$ cat config.mk
export PLATFORM = ihp-sg13g2
export DESIGN_NAME = uart_tx_serializer
export DESIGN_NICKNAME = d
export VERILOG_FILES = /design/src/rtl/uart_pkg.sv /design/src/rtl/baud_counter.sv /design/src/rtl/uart_tx_serializer.sv
export SDC_FILE = /design/constraint.sdc
export NUM_CORES = 1
export LEC_CHECK = 0
export BUFFER_PORTS_ARGS = -buffer_cell sg13g2_buf_2
export CORE_AREA = 18 18 87 117
export CTS_CLUSTER_DIAMETER = 80
export DETAILED_ROUTE_END_ITERATION = 8
export DIE_AREA = 0 0 105 135
export GPL_TIMING_DRIVEN = 0
export PLACE_DENSITY = 0.65
export RECOVER_POWER = 25
export SLEW_MARGIN = 20
export SYNTH_ARGS = -nofsm -noshare
export SYNTH_HDL_FRONTEND = slang
export SYNTH_HIERARCHICAL = 1
export SYNTH_SLANG_ARGS = --single-unit
$ cat constraint.sdc
create_clock -name clk_i -period 2.5 [get_ports clk_i]
set_clock_uncertainty 0.05 [all_clocks]
set_input_delay 0.5 -clock clk_i [delete_from_list [all_inputs] [get_ports clk_i]]
set_output_delay 0.5 -clock clk_i [all_outputs]
set_load 0.01 [all_outputs]
$ cat src/rtl/uart_pkg.sv
// Shared UART definitions: FSM state encoding, parity selectors and baud helper.
// Intended for both the transmitter and the future receiver.
package uart_pkg;

   typedef enum logic [2:0] {
      StIdle,
      StStart,
      StData,
      StParity,
      StStop
   } uart_tx_state_t;

   localparam int unsigned PAR_NONE = 0;
   localparam int unsigned PAR_ODD  = 1;
   localparam int unsigned PAR_EVEN = 2;

   function automatic int unsigned clks_per_bit(input int unsigned clk_freq,
                                                input int unsigned baud_rate);
      return clk_freq / baud_rate;
   endfunction

endpackage

$ cat src/rtl/baud_counter.sv
// Free-running bit-period counter: counts 0..MAX while enabled, pulses tick on wrap.
module baud_counter #(
   parameter int unsigned WIDTH = 2,
   parameter int unsigned MAX   = 3
) (
   input  logic clk_i,
   input  logic reset_i,
   input  logic clr_i,
   input  logic en_i,
   output logic tick_o
);

   localparam logic [WIDTH-1:0] MaxCnt = WIDTH'(MAX);

   logic [WIDTH-1:0] cnt_q, cnt_d;

   always_comb begin
      tick_o = en_i && (cnt_q == MaxCnt);
      cnt_d  = cnt_q;
      if (clr_i) begin
         cnt_d = '0;
      end else if (en_i) begin
         cnt_d = tick_o ? '0 : cnt_q + WIDTH'(1);
      end
   end

   always_ff @(posedge clk_i) begin
      if (reset_i) begin
         cnt_q <= '0;
      end else begin
         cnt_q <= cnt_d;
      end
   end

endmodule

$ cat src/rtl/uart_tx_serializer.sv
// Byte-level UART transmitter: start bit, 8 data bits LSB-first, optional parity,
// 1 or 2 stop bits. tx and tx_busy are both registered.
module uart_tx_serializer
   import uart_pkg::*;
#(
   parameter int unsigned CLK_FREQ  = 100_000_000,
   parameter int unsigned BAUD_RATE = 115_200,
   parameter int unsigned PARITY    = 0,
   parameter int unsigned STOP_BITS = 1
) (
   input  logic       clk_i,
   input  logic       reset_i,
   input  logic       tx_start_i,
   input  logic [7:0] tx_data_i,
   output logic       tx_o,
   output logic       tx_busy_o
);

   localparam int unsigned CLKS_PER_BIT = clks_per_bit(CLK_FREQ, BAUD_RATE);
   localparam int unsigned CNT_W = (CLKS_PER_BIT < 2) ? 1 : $clog2(CLKS_PER_BIT);

   if (CLKS_PER_BIT < 2) begin : g_bad_baud
      $error("uart_tx_serializer: CLKS_PER_BIT must be at least 2");
   end
   if (PARITY > 2) begin : g_bad_parity
      $error("uart_tx_serializer: PARITY must be 0, 1 or 2");
   end
   if (STOP_BITS != 1 && STOP_BITS != 2) begin : g_bad_stop
      $error("uart_tx_serializer: STOP_BITS must be 1 or 2");
   end

   uart_tx_state_t state_q, state_d;
   logic [7:0]     data_q, data_d;
   logic [7:0]     shreg_q, shreg_d;
   logic [2:0]     idx_q, idx_d;
   logic           tx_q, tx_d;
   logic           busy_q, busy_d;
   logic           baud_clr, baud_en, baud_tick;
   logic           parity_bit;

   baud_counter #(
      .WIDTH (CNT_W),
      .MAX   (CLKS_PER_BIT - 1)
   ) u_baud_counter (
      .clk_i   (clk_i),
      .reset_i (reset_i),
      .clr_i   (baud_clr),
      .en_i    (baud_en),
      .tick_o  (baud_tick)
   );

   // Held at zero through IDLE so START always begins a full bit period.
   assign baud_clr = (state_q == StIdle);
   assign baud_en  = (state_q != StIdle);

   assign parity_bit = (PARITY == PAR_ODD) ? ~^data_q : ^data_q;

   always_comb begin
      state_d = state_q;
      data_d  = data_q;
      shreg_d = shreg_q;
      idx_d   = idx_q;
      case (state_q)
         StIdle: begin
            if (tx_start_i) begin
               data_d  = tx_data_i;
               shreg_d = tx_data_i;
               idx_d   = 3'd0;
               state_d = StStart;
            end
         end
         StStart: begin
            if (baud_tick) begin
               idx_d   = 3'd0;
               state_d = StData;
            end
         end
         StData: begin
            if (baud_tick) begin
               shreg_d = {1'b0, shreg_q[7:1]};
               if (idx_q == 3'd7) begin
                  idx_d   = 3'd0;
                  state_d = (PARITY != PAR_NONE) ? StParity : StStop;
               end else begin
                  idx_d = idx_q + 3'd1;
               end
            end
         end
         StParity: begin
            if (baud_tick) begin
               idx_d   = 3'd0;
               state_d = StStop;
            end
         end
         StStop: begin
            // idx_q counts stop bits here.
            if (baud_tick) begin
               if (idx_q == 3'(STOP_BITS - 1)) begin
                  idx_d   = 3'd0;
                  state_d = StIdle;
               end else begin
                  idx_d = idx_q + 3'd1;
               end
            end
         end
         default: begin
            state_d = StIdle;
         end
      endcase
   end

   // Line level is derived from the next state so the pin flop tracks state_q exactly.
   always_comb begin
      tx_d   = 1'b1;
      busy_d = (state_d != StIdle);
      case (state_d)
         StStart:  tx_d = 1'b0;
         StData:   tx_d = shreg_d[0];
         StParity: tx_d = parity_bit;
         default:  tx_d = 1'b1;
      endcase
   end

   always_ff @(posedge clk_i) begin
      if (reset_i) begin
         state_q <= StIdle;
         data_q  <= '0;
         shreg_q <= '0;
         idx_q   <= '0;
         tx_q    <= 1'b1;
         busy_q  <= 1'b0;
      end else begin
         state_q <= state_d;
         data_q  <= data_d;
         shreg_q <= shreg_d;
         idx_q   <= idx_d;
         tx_q    <= tx_d;
         busy_q  <= busy_d;
      end
   end

   assign tx_o      = tx_q;
   assign tx_busy_o = busy_q;

endmodule

After elaboration in Yosys (flattened, before gate mapping)
Cells that the tools add are included.
Widths: inputs -> output; s select.

word-level totals
  word-level logic and storage cells = 56
  output and inout bits = 2
  bits of input ports = 11
  register bits = 34

cells by class
  reductions and logical operators = 13
  equal/unequal tests = 13
  mux-type cells = 20
  $add $sub $neg = 2

operator list
  cell                   number
  $mux 3                 13
  $mux 8                 2
  $pmux 8 s2             1
  $pmux 3 s5             1
  $eq 3x2->1 const B     4
  $pmux 3 s4             1
  $add 10x1->10 const B  1
  $eq 10x10->1 const B   1
  $mux 10                1
  $reduce_xor 8->1       1
  $eq 3x1->1 const B     2
  $eq 3x3->1 const B     2
  $logic_not 3->1        2
  $ne 2x2->1 const B     3
  $reduce_bool 3->1      2
  $reduce_and 5->1       1
  $reduce_bool 4->1      1
  $reduce_or 2->1        2
  $add 3x1->3 const B    1
  $pmux 1 s3             1
  $reduce_and 3->1       1
  $ne 2x1->1 const B     1
  $reduce_and 2->1       1
  $reduce_bool 2->1      1
  $logic_and 1x1->1      1

Longest topological paths before layout
Gate-level depths: netlist (run 1).

  depth after elaboration = 6
  depth in mapped cells = 12
  gate-level depth less buffers = 10

Modules after synthesis
The synthesis (run 1) kept the hierarchy.

modules (own cells, without submodules)
  module              seq. area each (um^2)  area an instance (um^2)  times used  cells an instance
  uart_tx_serializer  1,175.7                2,298.4                  1           140
  baud_counter        489.9                  921.7                    1           54

Least setup slack after synthesis (run 1)
No wires, ideal clock.

  kind = flip-flop to flip-flop
  from = register state_q[1]
  to = register tx_q, in the netlist tx_o
  path slack = 0.924 ns
  required time = 2.329 ns
  period minus slack after synthesis = 1.576 ns
  data arrival time = 1.405 ns
  setup time = 0.121 ns
  path buffers = 1
  stages on the path, launching flop included = 12
  cells stage by stage = dfrbpq_1 nor3_2 inv_1 nand3_1 or2_2 nor2_1 nor2b_1 and2_1 buf_2 a22oi_1 a21o_1 nand3_1

on the way
  elaborated cells between the ends (all ways) = 21
  those cells by class = 7 x eq/ne; 11 x mux; 3 x reduce/logical

RTL lines
  element                                          RTL line                   text
  from (decl)                                      uart_tx_serializer.sv:32   uart_tx_state_t state_q, state_d;
  from (signal assigned)                           uart_tx_serializer.sv:126  state_q <= StIdle;
  from (signal assigned)                           uart_tx_serializer.sv:133  state_q <= state_d;
  $logic_not 3->1 (*)                              --
  named net baud_clr                               uart_tx_serializer.sv:38   logic baud_clr, baud_en, baud_tick;
  $pmux 3 s5                                       uart_tx_serializer.sv:63   case (state_q)
  $eq 3x2->1 / $eq 3x1->1 (equally long branches)  uart_tx_serializer.sv:116  case (state_d)
  $pmux 1 s3 (*)                                   uart_tx_serializer.sv:116
  to (signal assigned)                             uart_tx_serializer.sv:137  tx_q <= tx_d;
  to (decl)                                        uart_tx_serializer.sv:36   logic tx_q, tx_d;

Mark *: on every way through the listed nets, which the timed path passes. The rest lies on a longest branch. The select of a mux whose other input is x is not followed.
A chain may end at the register's enable or synchronous reset.

Worst setup path after layout (run 1)
  from = register state_q[0]
  to = register tx_q, in the netlist tx_o

Same word-level chain as after synthesis.

==> results by group, run 1 <==
Run status
  • Status: complete, no violations

Synth
  • Synth Flop Type: dfrbpq_1
  • Mapped Area: 0.00322 mm²
  • Yosys warnings: 4
  • Top cell type's share of synthesized area: 51.7%
  • Area contributors post-synth: dfrbpq_1 (52%), nand2_1 (7.4%), a21oi_1 (6.2%)
  • Register area share after synthesis: 51.7%
  • Cell variety after synth: 29
  • Yosys top cell by area: dfrbpq_1
  • Synth Area per Inst: 16.6 µm²
  • Synth Register Bits: 34
  • Leading cell types by count after synthesis: dfrbpq_1 (34), nand2_1 (33), a21oi_1 (22), nor2_1 (18)
  • Gate Count Post-Synth: 194
  • Most common cell in the netlist: dfrbpq_1

STA
  • Max-fanout violation count: 0
  • Max Fclk: 478 MHz
  • RSZ-0062 raised after global routing: no
  • Worst slew margin: 83.9%
  • Period utilization: 83.7%
  • Slew @ Worst Pin: 0.403 ns
  • Final setup TNS: 0 ns
  • Final setup fails: 0
  • Fin. Hold Viols: 0
  • Slew Viols, Final: 0
  • Fin crit period: 2.09 ns

Floorplanning
  • Die Area: 0.0142 mm²
  • Initial Util: 49.7%
  • Io pins: 13
  • Core area: 0.00649 mm²
  • Die height: 135 µm
  • # rows: 25
  • Die Width: 105 µm
  • Num tapcells: 0

CTS
  • Post-CTS sizing: 0
  • Post-CTS setup buffer count: 0
  • Clock latency on the worst-skew pair: 0.22 ns
  • CTS tree: built
  • Clk buf depth: 2
  • TritonCTS Buffers: 9
  • CTS clk-pin slew, worst paths: 0.04 ns
  • H-Tree Depth: 3
  • Root Buffer: buf_4
  • CTS Hold Bufs: 0
  • Clock net sink count: 34

Final layout
  • Ant diodes: 0
  • Multi-input gate area in the final layout: 0.00138 mm²
  • Area growth syn-to-layout: 15.9%
  • Fill cells: 372
  • Nets: 266
  • Share of cells above drive strength 1: 9.27%
  • Fin cells: 259
  • Reg area: 0.00167 mm²

Route
  • 1st-pass router iterations: 4
  • Routed wire length: 4850 µm
  • Vias/cell: 5.41
  • Antenna viol nets, final: 0
  • DR vias: 1401
  • Initial drt markers: 79
  • Routed wire length per instance: 18.7 µm
  • Remaining DRCs: 0

Placement
  • HPWL after DPL: 3700 µm
  • Port bufs: 12
  • Placed Instances: 244
  • Gpl congestion: 0.478

Min path
  • Min-Delay Path Class: reg2reg

Power
  • Pwr Density: 297 mW/mm²
  • Static Leak: 184 nW
  • Peak VDD IR: 1.98 mV

Worst setup path
  • Data arrival time of the critical path: 2.15 ns
  • Critical path endpoint category: register
  • Crit-path max FO: 8
  • WP buf/inv: 4
  • Most used cell, CP: nand3_1
  • Setup CP Type: reg2reg
  • Worst Setup Start Kind: register
  • Crit path cell chain: buf_8 -> buf_1 -> nor3_1 -> inv_1 -> nand3_1 -> or2_2 -> nor2_1 -> nor2b_1 -> and2_1 -> buf_2 -> a22oi_1 -> a21o_1 -> nand3_1
  • CP max stage delay: 0.24 ns
  • CP max stage cell: nor2_1
  • Top Family by Delay on Critical Path: simple AND/OR/NAND/NOR gates
  • Worst Path Required: 2.55 ns

GRT
  • GRT Total Usage: 5.39%
  • Largest net degree at the start of global routing: 9
  • Grt ovf: 0
  • Vias in the first global route: 1427
  • First-pass GRT wire length: 8010 µm
  • Initial antenna violation count: 0

Job
  • Max Cap Violations: 0
==> registers in the layout, indices dropped and copies added (netlist names) <==
signal,cells
u_baud_counter/cnt_q,10
state_q,3
tx_busy_o,1
tx_o,1
shreg_q,8
idx_q,3
data_q,8
==> cell families after synthesis <==
kind of cell / after synthesis / synth area share, %
simple gates: 88 / 23.0
compound gates: 37 / 11.1
flops: 34 / 51.7
xor+xnor: 16 / 7.21
buf+inv: 14 / 4.79
mux: 3 / 1.69
other cells: 2 / 0.451
==> worst register-to-register path: stages, from the launching register on <==
cell	delay [ns]
dfrbpq_1	0.19
buf_8	0.07
buf_1	0.14
nor3_1	0.16
inv_1	0.13
nand3_1	0.11
or2_2	0.16
nor2_1	0.24
nor2b_1	0.22
and2_1	0.11
buf_2	0.12
a22oi_1	0.10
a21o_1	0.13
nand3_1	0.04
==> placed cells by master, fill, tap and decap left out, drive strengths merged, types with 6 or more instances in the layout <==
| master | Yosys | layout |
|---|---|---|
| xnor2 | 11 | 11 |
| a21oi | 22 | 22 |
| inv | 4 | 10 |
| tiehi | 2 | 34 |
| a22oi | 11 | 11 |
| nand3 | 6 | 6 |
| nor3 | 7 | 7 |
| nand2 | 33 | 33 |
| buf | 10 | 36 |
| dfrbpq | 34 | 34 |
| nor2 | 18 | 18 |
==> worst paths after layout <==
check / startpoint / to / slack (ns) / cells after the start
setup reg to reg: state_q[0] / tx_o / 0.41 / 13
hold reg to reg: shreg_q[6] / shreg_q[6] / 0.25 / 2
setup / recovery: state_q[0] / tx_o / 0.41 / 13
hold / removal: shreg_q[6] / shreg_q[6] / 0.25 / 2
==> report_power, final <==
group / total (mW) / switching [mW] / internal [mW]
registers: 0.763 / 0.00616 / 0.757
clock network: 0.268 / 0.129 / 0.139
logic: 0.0768 / 0.0440 / 0.0328
total: 1.11 / 0.179 / 0.929
==> stage by stage <==
| step | area, µm² | worst slack, ns | util (%) | total power, mW | hold slack (ns) |
|---|---|---|---|---|---|
| floorplan | 3450 | 0.924 | - | 0.828 | 0.224 |
| global placement | 3560 | 0.608 | 54.9 | 0.850 | 0.234 |
| detailed placement | 3610 | 0.478 | 55.6 | 0.853 | 0.238 |
| CTS | 3770 | 0.448 | 58.1 | 1.12 | 0.249 |
| global route | 3730 | 0.210 | 57.6 | 1.15 | 0.269 |
| finish | 3730 | 0.406 | 57.6 | 1.11 | 0.249 |
==> layer usage <==
layer,wire (µm),track usage (%)
Metal2,2830,15.1
Metal3,1900,7.41
Metal4,117,0.0346
Metal5,0,0
==> area by class of cell <==
cell class,count,share of cell area [%]
multi-input cells,144,36.9
inverters,4,0.583
repair buffers,18,3.98
tie cells,34,6.61
flip-flops and latches,34,44.6
clock buffers,9,3.50
plain buffers,10,2.92
clock inverters,6,0.875
(Power assumes the default switching activity.)
==> run 2, diff against run 1 <==
clock period = 2.2 ns   (was 2.5 ns; I/O delays follow)
==> run 2 against run 1 <==
Clock power rose by 13%. Register-to-register slack worse by 0.11 ns. Sequential share of layout area is 0.13 points lower. Sequential cell count stayed put. Critical endpoint unchanged. Largest power group unchanged.
==> results by group, run 2 (synthesis results as in run 1) <==
Floorplanning
  • Core area: 0.00649 mm² (unchanged)
  • Die Area: 0.0142 mm² (unchanged)
  • # rows: 25 (unchanged)
  • Io pins: 13 (unchanged)
  • Initial Util: 49.7% (unchanged)
  • Die height: 135 µm (unchanged)
  • Die Width: 105 µm (unchanged)
  • Num tapcells: 0 (unchanged)

Final layout
  • Ant diodes: 0 (unchanged)
  • Top Registers: u_baud_counter/cnt_q (10), data_q (8), shreg_q (8) (unchanged)
  • Most frequent cells in the layout: dfrbpq_1 (34), tiehi (34), nand2_1 (33) (unchanged)
  • Share of cells above drive strength 1: 10.0% (was 9.27%)
  • Area growth syn-to-layout: 16.3% (was 15.9%)
  • Nets: 266 (unchanged)
  • Max FFs per register: 10 (unchanged)
  • Fin cells: 259 (unchanged)
  • Most flops, register: u_baud_counter/cnt_q (unchanged)

GRT
  • Grt ovf: 0 (unchanged)
  • GRT Total Usage: 5.39% (unchanged)
  • Largest net degree at the start of global routing: 9 (unchanged)
  • Metal2 usage: 15.1% (unchanged)
  • Metal3 Usage GRT: 7.41% (unchanged)
  • First-pass GRT wire length: 8010 µm (unchanged)
  • Initial antenna violation count: 0 (unchanged)
  • Vias in the first global route: 1427 (unchanged)
  • Top Usage Layer GRT: Metal2 (unchanged)
  • Metal4 Usage GRT: 0.0346% (unchanged)

STA
  • Final setup fails: 0 (unchanged)
  • Final setup TNS: 0 ns (unchanged)
  • Slew @ Worst Pin: 0.228 ns (was 0.403 ns)
  • Period utilization: 86.7% (was 83.7%)
  • Max Fclk: 524 MHz (was 478 MHz)
  • RSZ-0062 raised after global routing: no (unchanged)
  • Max-fanout violation count: 0 (unchanged)
  • Fin crit period: 1.91 ns (was 2.09 ns)
  • Fin. Hold Viols: 0 (unchanged)
  • Worst slew margin: 90.9% (was 83.9%)
  • Slew Viols, Final: 0 (unchanged)

Placement
  • Gpl congestion: 0.478 (unchanged)
  • HPWL after DPL: 3700 µm (unchanged)
  • Port bufs: 12 (unchanged)
  • Placed Instances: 244 (unchanged)

Power
  • Combinational Power Share: 6.9% (about the same)
  • Static Leak: 184 nW (about the same)
  • Switching power share of the total: 16.1% (was 16.2%)
  • Peak VDD IR: 2.25 mV (was 1.98 mV)
  • Internal Power: 1.06 mW (was 0.929 mW)
  • Sequential power share: 68.9% (about the same)
  • NetSw: 0.203 mW (was 0.179 mW)
  • Pwr Density: 336 mW/mm² (was 297 mW/mm²)
  • Clk pwr share: 24.1% (was 24.2%)

Worst setup path
  • Worst Setup Start Kind: register (unchanged)
  • Data arrival time of the critical path: 1.96 ns (was 2.15 ns)
  • Setup CP Type: reg2reg (unchanged)
  • Crit-path max FO: 8 (unchanged)
  • Critical path endpoint category: register (unchanged)
  • Critical path origin: state_q[0] (unchanged)
  • Reg2reg start: state_q[0] (unchanged)
  • Worst Path Required: 2.25 ns (was 2.55 ns)
  • Reg2reg setup slack: 0.29 ns (was 0.41 ns)

CTS
  • CTS Hold Bufs: 0 (unchanged)
  • H-Tree Depth: 3 (unchanged)
  • Root Buffer: buf_4 (unchanged)
  • CTS tree: built (unchanged)
  • TritonCTS Buffers: 9 (unchanged)
  • Clock latency on the worst-skew pair: 0.22 ns (about the same)
  • Clock net sink count: 34 (unchanged)
  • Clk buf depth: 2 (unchanged)
  • CTS clk-pin slew, worst paths: 0.04 ns (about the same)

Run status
  • Status: complete, no violations (unchanged)

Route
  • Wire length on Metal2: 2790 µm (was 2830 µm)
  • Routed wire length: 4840 µm (was 4850 µm)
  • Routed wire length per instance: 18.7 µm (about the same)
  • Initial drt markers: 82 (was 79)
  • DR WL Metal4: 130 µm (was 117 µm)
  • 1st-pass router iterations: 4 (unchanged)
  • Metal3 routed WL: 1910 µm (was 1900 µm)
  • Vias/cell: 5.42 (was 5.41)
  • Remaining DRCs: 0 (unchanged)
  • Antenna viol nets, final: 0 (unchanged)
  • DR vias: 1405 (was 1401)

Min path
  • Min-Delay Path Class: reg2reg (unchanged)
  • HP Start: shreg_q[6] (unchanged)

Job
  • Max Cap Violations: 0 (unchanged)
## run 2: changes by cell type in the layout (fill, tap and decap cells not counted)
cell / previous run / this run
nor2_1: 18 / 17
nor3_2: 0 / 1
nor2_2: 0 / 1
nor3_1: 7 / 6
## run 2: path summary, 6_finish.rpt
| check | cells past startpoint | end |
|---|---|---|
| setup / recovery | 13 | tx_o |
| hold / removal | 2 | shreg_q[6] |
| setup reg to reg | 13 | tx_o |
| hold reg to reg | 2 | shreg_q[6] |
## run 2: power by group through the flow
stage	combinational [mW]	clock (mW)	sequential [mW]
floorplan	0.0653	0	0.876
global placement	0.0888	0	0.877
detailed placement	0.0925	0	0.877
CTS	0.0926	0.316	0.867
global route	0.0997	0.342	0.868
finish	0.0874	0.304	0.867
## run 2: layout make-up
class / count / area, µm²
fill: 371 / 2740
sequential: 34 / 1670
multi-input combinational: 144 / 1390
tie: 34 / 247
timing repair buffer: 18 / 149
clock buffer: 9 / 131
buffer: 10 / 109
clock inverter: 6 / 32.7
inverter: 4 / 21.8
## run 2: per-stage QoR
stage	worst slack (ns)	total power [mW]	area, µm²	utilization, %	hold WS [ns]
global placement	0.308	0.965	3560	54.9	0.234
global route	0.107	1.31	3740	57.7	0.269
detailed placement	0.178	0.970	3610	55.6	0.238
CTS	0.148	1.28	3770	58.1	0.249
floorplan	0.624	0.941	3450	-	0.224
finish	0.293	1.26	3740	57.7	0.248
## run 2: metal layers
metal | vias up | part of all wire, %
Metal4 | 2 | 2.7
Metal2 | 609 | 58
Metal5 | - | 0.041
Metal1 | 774 | -
Metal3 | 20 | 40
## run 2: critical path, cell delays in order (launching register included)
cell and delay (ns):
dfrbpq_1 0.19, buf_8 0.07, buf_1 0.15, nor3_2 0.12
inv_1 0.11, nand3_1 0.10, or2_2 0.16, nor2_2 0.14
nor2b_1 0.19, and2_1 0.11, buf_2 0.12, a22oi_1 0.09
a21o_1 0.13, nand3_1 0.04
## run 2: what timing repair did
action	4_1_cts	5_1_grt
setup endpoints to repair	0	1
setup buffers	0	0
gates resized for setup	0	1
==> run 3, diff against run 2 <==
GPL_TIMING_DRIVEN = 1   (was 0)
PLACE_DENSITY = 0.69   (was 0.65)
==> run 3 against run 2 <==
Via count is 1.4% lower. Global-route usage fell by 0.20 points. Non-clock buffer count shrank 9. Sequential share of layout area is 1.4 points higher. Hold slack better by 0.0026 ns. Cell area down 3.0%. Clock-buffer cell count did not move. Register-to-register slack better by 0.03 ns. Routed wire length decreased by 2.4%. Largest power group unchanged. Combinational power decreased by 11%. Clock power hardly changed.
==> results by group, run 3 (synthesis results as in run 1) <==
Run status
  • Status: complete, no violations (unchanged)

Final layout
  • Most frequent cells in the layout: dfrbpq_1 (34), tiehi (34), nand2_1 (33) (unchanged)
  • Fin cells: 250 (was 259)
  • Reg area: 0.00167 mm² (unchanged)
  • Fill cells: 372 (was 371)
  • Most flops, register: u_baud_counter/cnt_q (unchanged)
  • Multi-input gate area in the final layout: 0.00138 mm² (was 0.00139 mm²)
  • Nets: 257 (was 266)
  • Fin util: 56.0% (was 57.7%)
  • Area growth syn-to-layout: 12.8% (was 16.3%)
  • Top Registers: u_baud_counter/cnt_q (10), data_q (8), shreg_q (8) (unchanged)
  • Share of cells above drive strength 1: 8.00% (was 10.0%)
  • Ant diodes: 0 (unchanged)
  • Max FFs per register: 10 (unchanged)

Worst setup path
  • Most used cell, CP: nand3_1 (unchanged)
  • Setup crit end: tx_o (unchanged)
  • Worst Setup Start Kind: register (unchanged)
  • Setup CP Type: reg2reg (unchanged)
  • Crit path cell chain: nor3_1 -> inv_1 -> nand3_1 -> or2_2 -> nor2_1 -> nor2b_1 -> a22oi_1 -> nand2_1 -> a21o_1 -> nand3_1 (was buf_8 -> buf_1 -> nor3_2 -> inv_1 -> nand3_1 -> or2_2 -> nor2_2 -> nor2b_1 -> and2_1 -> buf_2 -> a22oi_1 -> a21o_1 -> nand3_1)
  • CP max stage delay: 0.25 ns (was 0.19 ns)
  • Top Family by Delay on Critical Path: simple AND/OR/NAND/NOR gates (unchanged)
  • Critical path endpoint category: register (unchanged)
  • WP buf/inv: 1 (was 4)
  • R2R cell count: 10 (was 13)
  • Reg2reg start: state_q[1] (was state_q[0])
  • Data arrival time of the critical path: 1.93 ns (was 1.96 ns)
  • Critical path origin: state_q[1] (was state_q[0])
  • Reg2reg setup slack: 0.32 ns (was 0.29 ns)
  • Crit-path max FO: 8 (unchanged)
  • Reg2reg end: tx_o (unchanged)
  • Worst Path Required: 2.25 ns (about the same)
  • Levels on crit path: 10 (was 13)
  • CP max stage cell: dfrbpq_1 (unchanged)

GRT
  • Initial antenna violation count: 0 (unchanged)
  • Grt ovf: 0 (unchanged)
  • GRT Total Usage: 5.19% (was 5.39%)
  • First-pass GRT wire length: 7790 µm (was 8010 µm)
  • Largest net degree at the start of global routing: 9 (unchanged)
  • Vias in the first global route: 1345 (was 1427)

CTS
  • CTS tree: built (unchanged)
  • Clock latency on the worst-skew pair: 0.22 ns (about the same)
  • H-Tree Depth: 3 (unchanged)
  • CTS clk-pin slew, worst paths: 0.04 ns (about the same)
  • Clk buf depth: 2 (unchanged)
  • TritonCTS Buffers: 9 (unchanged)
  • Post-CTS sizing: 0 (unchanged)
  • Clock net sink count: 34 (unchanged)
  • Post-CTS setup buffer count: 0 (unchanged)
  • CTS Hold Bufs: 0 (unchanged)
  • Root Buffer: buf_4 (unchanged)

STA
  • Max-fanout violation count: 0 (unchanged)
  • Slew @ Worst Pin: 0.318 ns (was 0.228 ns)
  • Setup ws final: 0.319 ns (was 0.293 ns)
  • Fin crit period: 1.88 ns (was 1.91 ns)
  • Worst slew margin: 87.3% (was 90.9%)
  • Final hold slack: 0.251 ns (was 0.248 ns)
  • Fin. Hold Viols: 0 (unchanged)
  • Period utilization: 85.5% (was 86.7%)
  • RSZ-0062 raised after global routing: no (unchanged)
  • Max Fclk: 532 MHz (was 524 MHz)
  • Final setup TNS: 0 ns (unchanged)
  • Final setup fails: 0 (unchanged)
  • Slew Viols, Final: 0 (unchanged)

Floorplanning
  • Die height: 135 µm (unchanged)
  • Initial Util: 49.7% (unchanged)
  • Die Width: 105 µm (unchanged)
  • # rows: 25 (unchanged)
  • Io pins: 13 (unchanged)
  • Core area: 0.00649 mm² (unchanged)
  • Die Area: 0.0142 mm² (unchanged)
  • Num tapcells: 0 (unchanged)

Route
  • 1st-pass router iterations: 4 (unchanged)
  • Top sig layer: Metal5 (unchanged)
  • Remaining DRCs: 0 (unchanged)
  • DR WL Metal4: 76 µm (was 130 µm)
  • DR vias: 1386 (was 1405)
  • Wire length on Metal2: 2810 µm (was 2790 µm)
  • Vias/cell: 5.54 (was 5.42)
  • Routed wire length per instance: 18.9 µm (was 18.7 µm)
  • Initial drt markers: 75 (was 82)
  • Metal3 routed WL: 1830 µm (was 1910 µm)
  • Antenna viol nets, final: 0 (unchanged)
  • Routed wire length: 4720 µm (was 4840 µm)

Min path
  • Min-Delay Path Class: reg2reg (unchanged)
  • Hold Path Stages: 2 (unchanged)

Job
  • Max Cap Violations: 0 (unchanged)

Placement
  • DP Worst Slack: 0.367 ns (was 0.178 ns)
  • Port bufs: 12 (unchanged)
  • Gpl congestion: 0.484 (was 0.478)
  • HPWL after DPL: 3600 µm (was 3700 µm)
  • Placed Instances: 235 (was 244)

Power
  • Static Leak: 190 nW (was 184 nW)
  • Pwr Density: 344 mW/mm² (was 336 mW/mm²)
  • Peak VDD IR: 2.57 mV (was 2.25 mV)
## run 3: cell types whose count changed in the layout (fill, tap and decap cells not counted)
| cell | change |
|---|---|
| buf_1 | -4 |
| buf_2 | -2 |
| buf_4 | -1 |
| buf_8 | -1 |
| dlygate4sd3_1 | -1 |
| nor2_1 | +1 |
| nor2_2 | -1 |
| nor3_1 | +1 |
| nor3_2 | -1 |
## run 3: how the worst min path moves through the flow
stage                          start          to  slack (ns)
after CTS                 shreg_q[1]  shreg_q[1]        0.25
after floorplan           shreg_q[1]  shreg_q[1]        0.22
after global routing      shreg_q[5]  shreg_q[5]        0.27
after detailed placement  shreg_q[1]  shreg_q[1]        0.24
after global placement    shreg_q[1]  shreg_q[1]        0.24
final                     shreg_q[1]  shreg_q[1]        0.25
## run 3: per-stage QoR
| stage | cell area, µm² | power (mW) |
|---|---|---|
| after detailed placement | 3480 | 0.956 |
| after global routing | 3630 | 1.30 |
| after floorplan | 3450 | 0.941 |
| after global placement | 3480 | 0.955 |
| final | 3630 | 1.25 |
| after CTS | 3640 | 1.26 |
## run 3: metal layers
layer | GRT usage [%] | vias to the layer above
Metal1 | - | 758
Metal2 | 14.8 | 606
Metal3 | 6.97 | 20
Metal4 | 0 | 2
Metal5 | 0 | -
## run 3: final cells by class
class | instances | area share [%]
Clock buffer | 9 | 3.60
Clock inverter | 6 | 0.899
Tie cell | 34 | 6.79
Multi-Input combinational cell | 144 | 38.0
Timing Repair Buffer | 19 | 4.30
Sequential cell | 34 | 45.9
Inverter | 4 | 0.599
## run 3: where the power goes
part | switching, mW | total (mW) | internal, mW
logic | 0.0472 | 0.0776 | 0.0304
clock network | 0.148 | 0.306 | 0.158
registers | 0.00716 | 0.867 | 0.860
total | 0.202 | 1.25 | 1.05
## run 3: worst register-to-register path: cells and delay by family (launching register included)
family | cells | stage delay, ns
simple gates | 7 | 1.01
compound gates | 2 | 0.34
flops | 1 | 0.25
buf+inv | 1 | 0.11
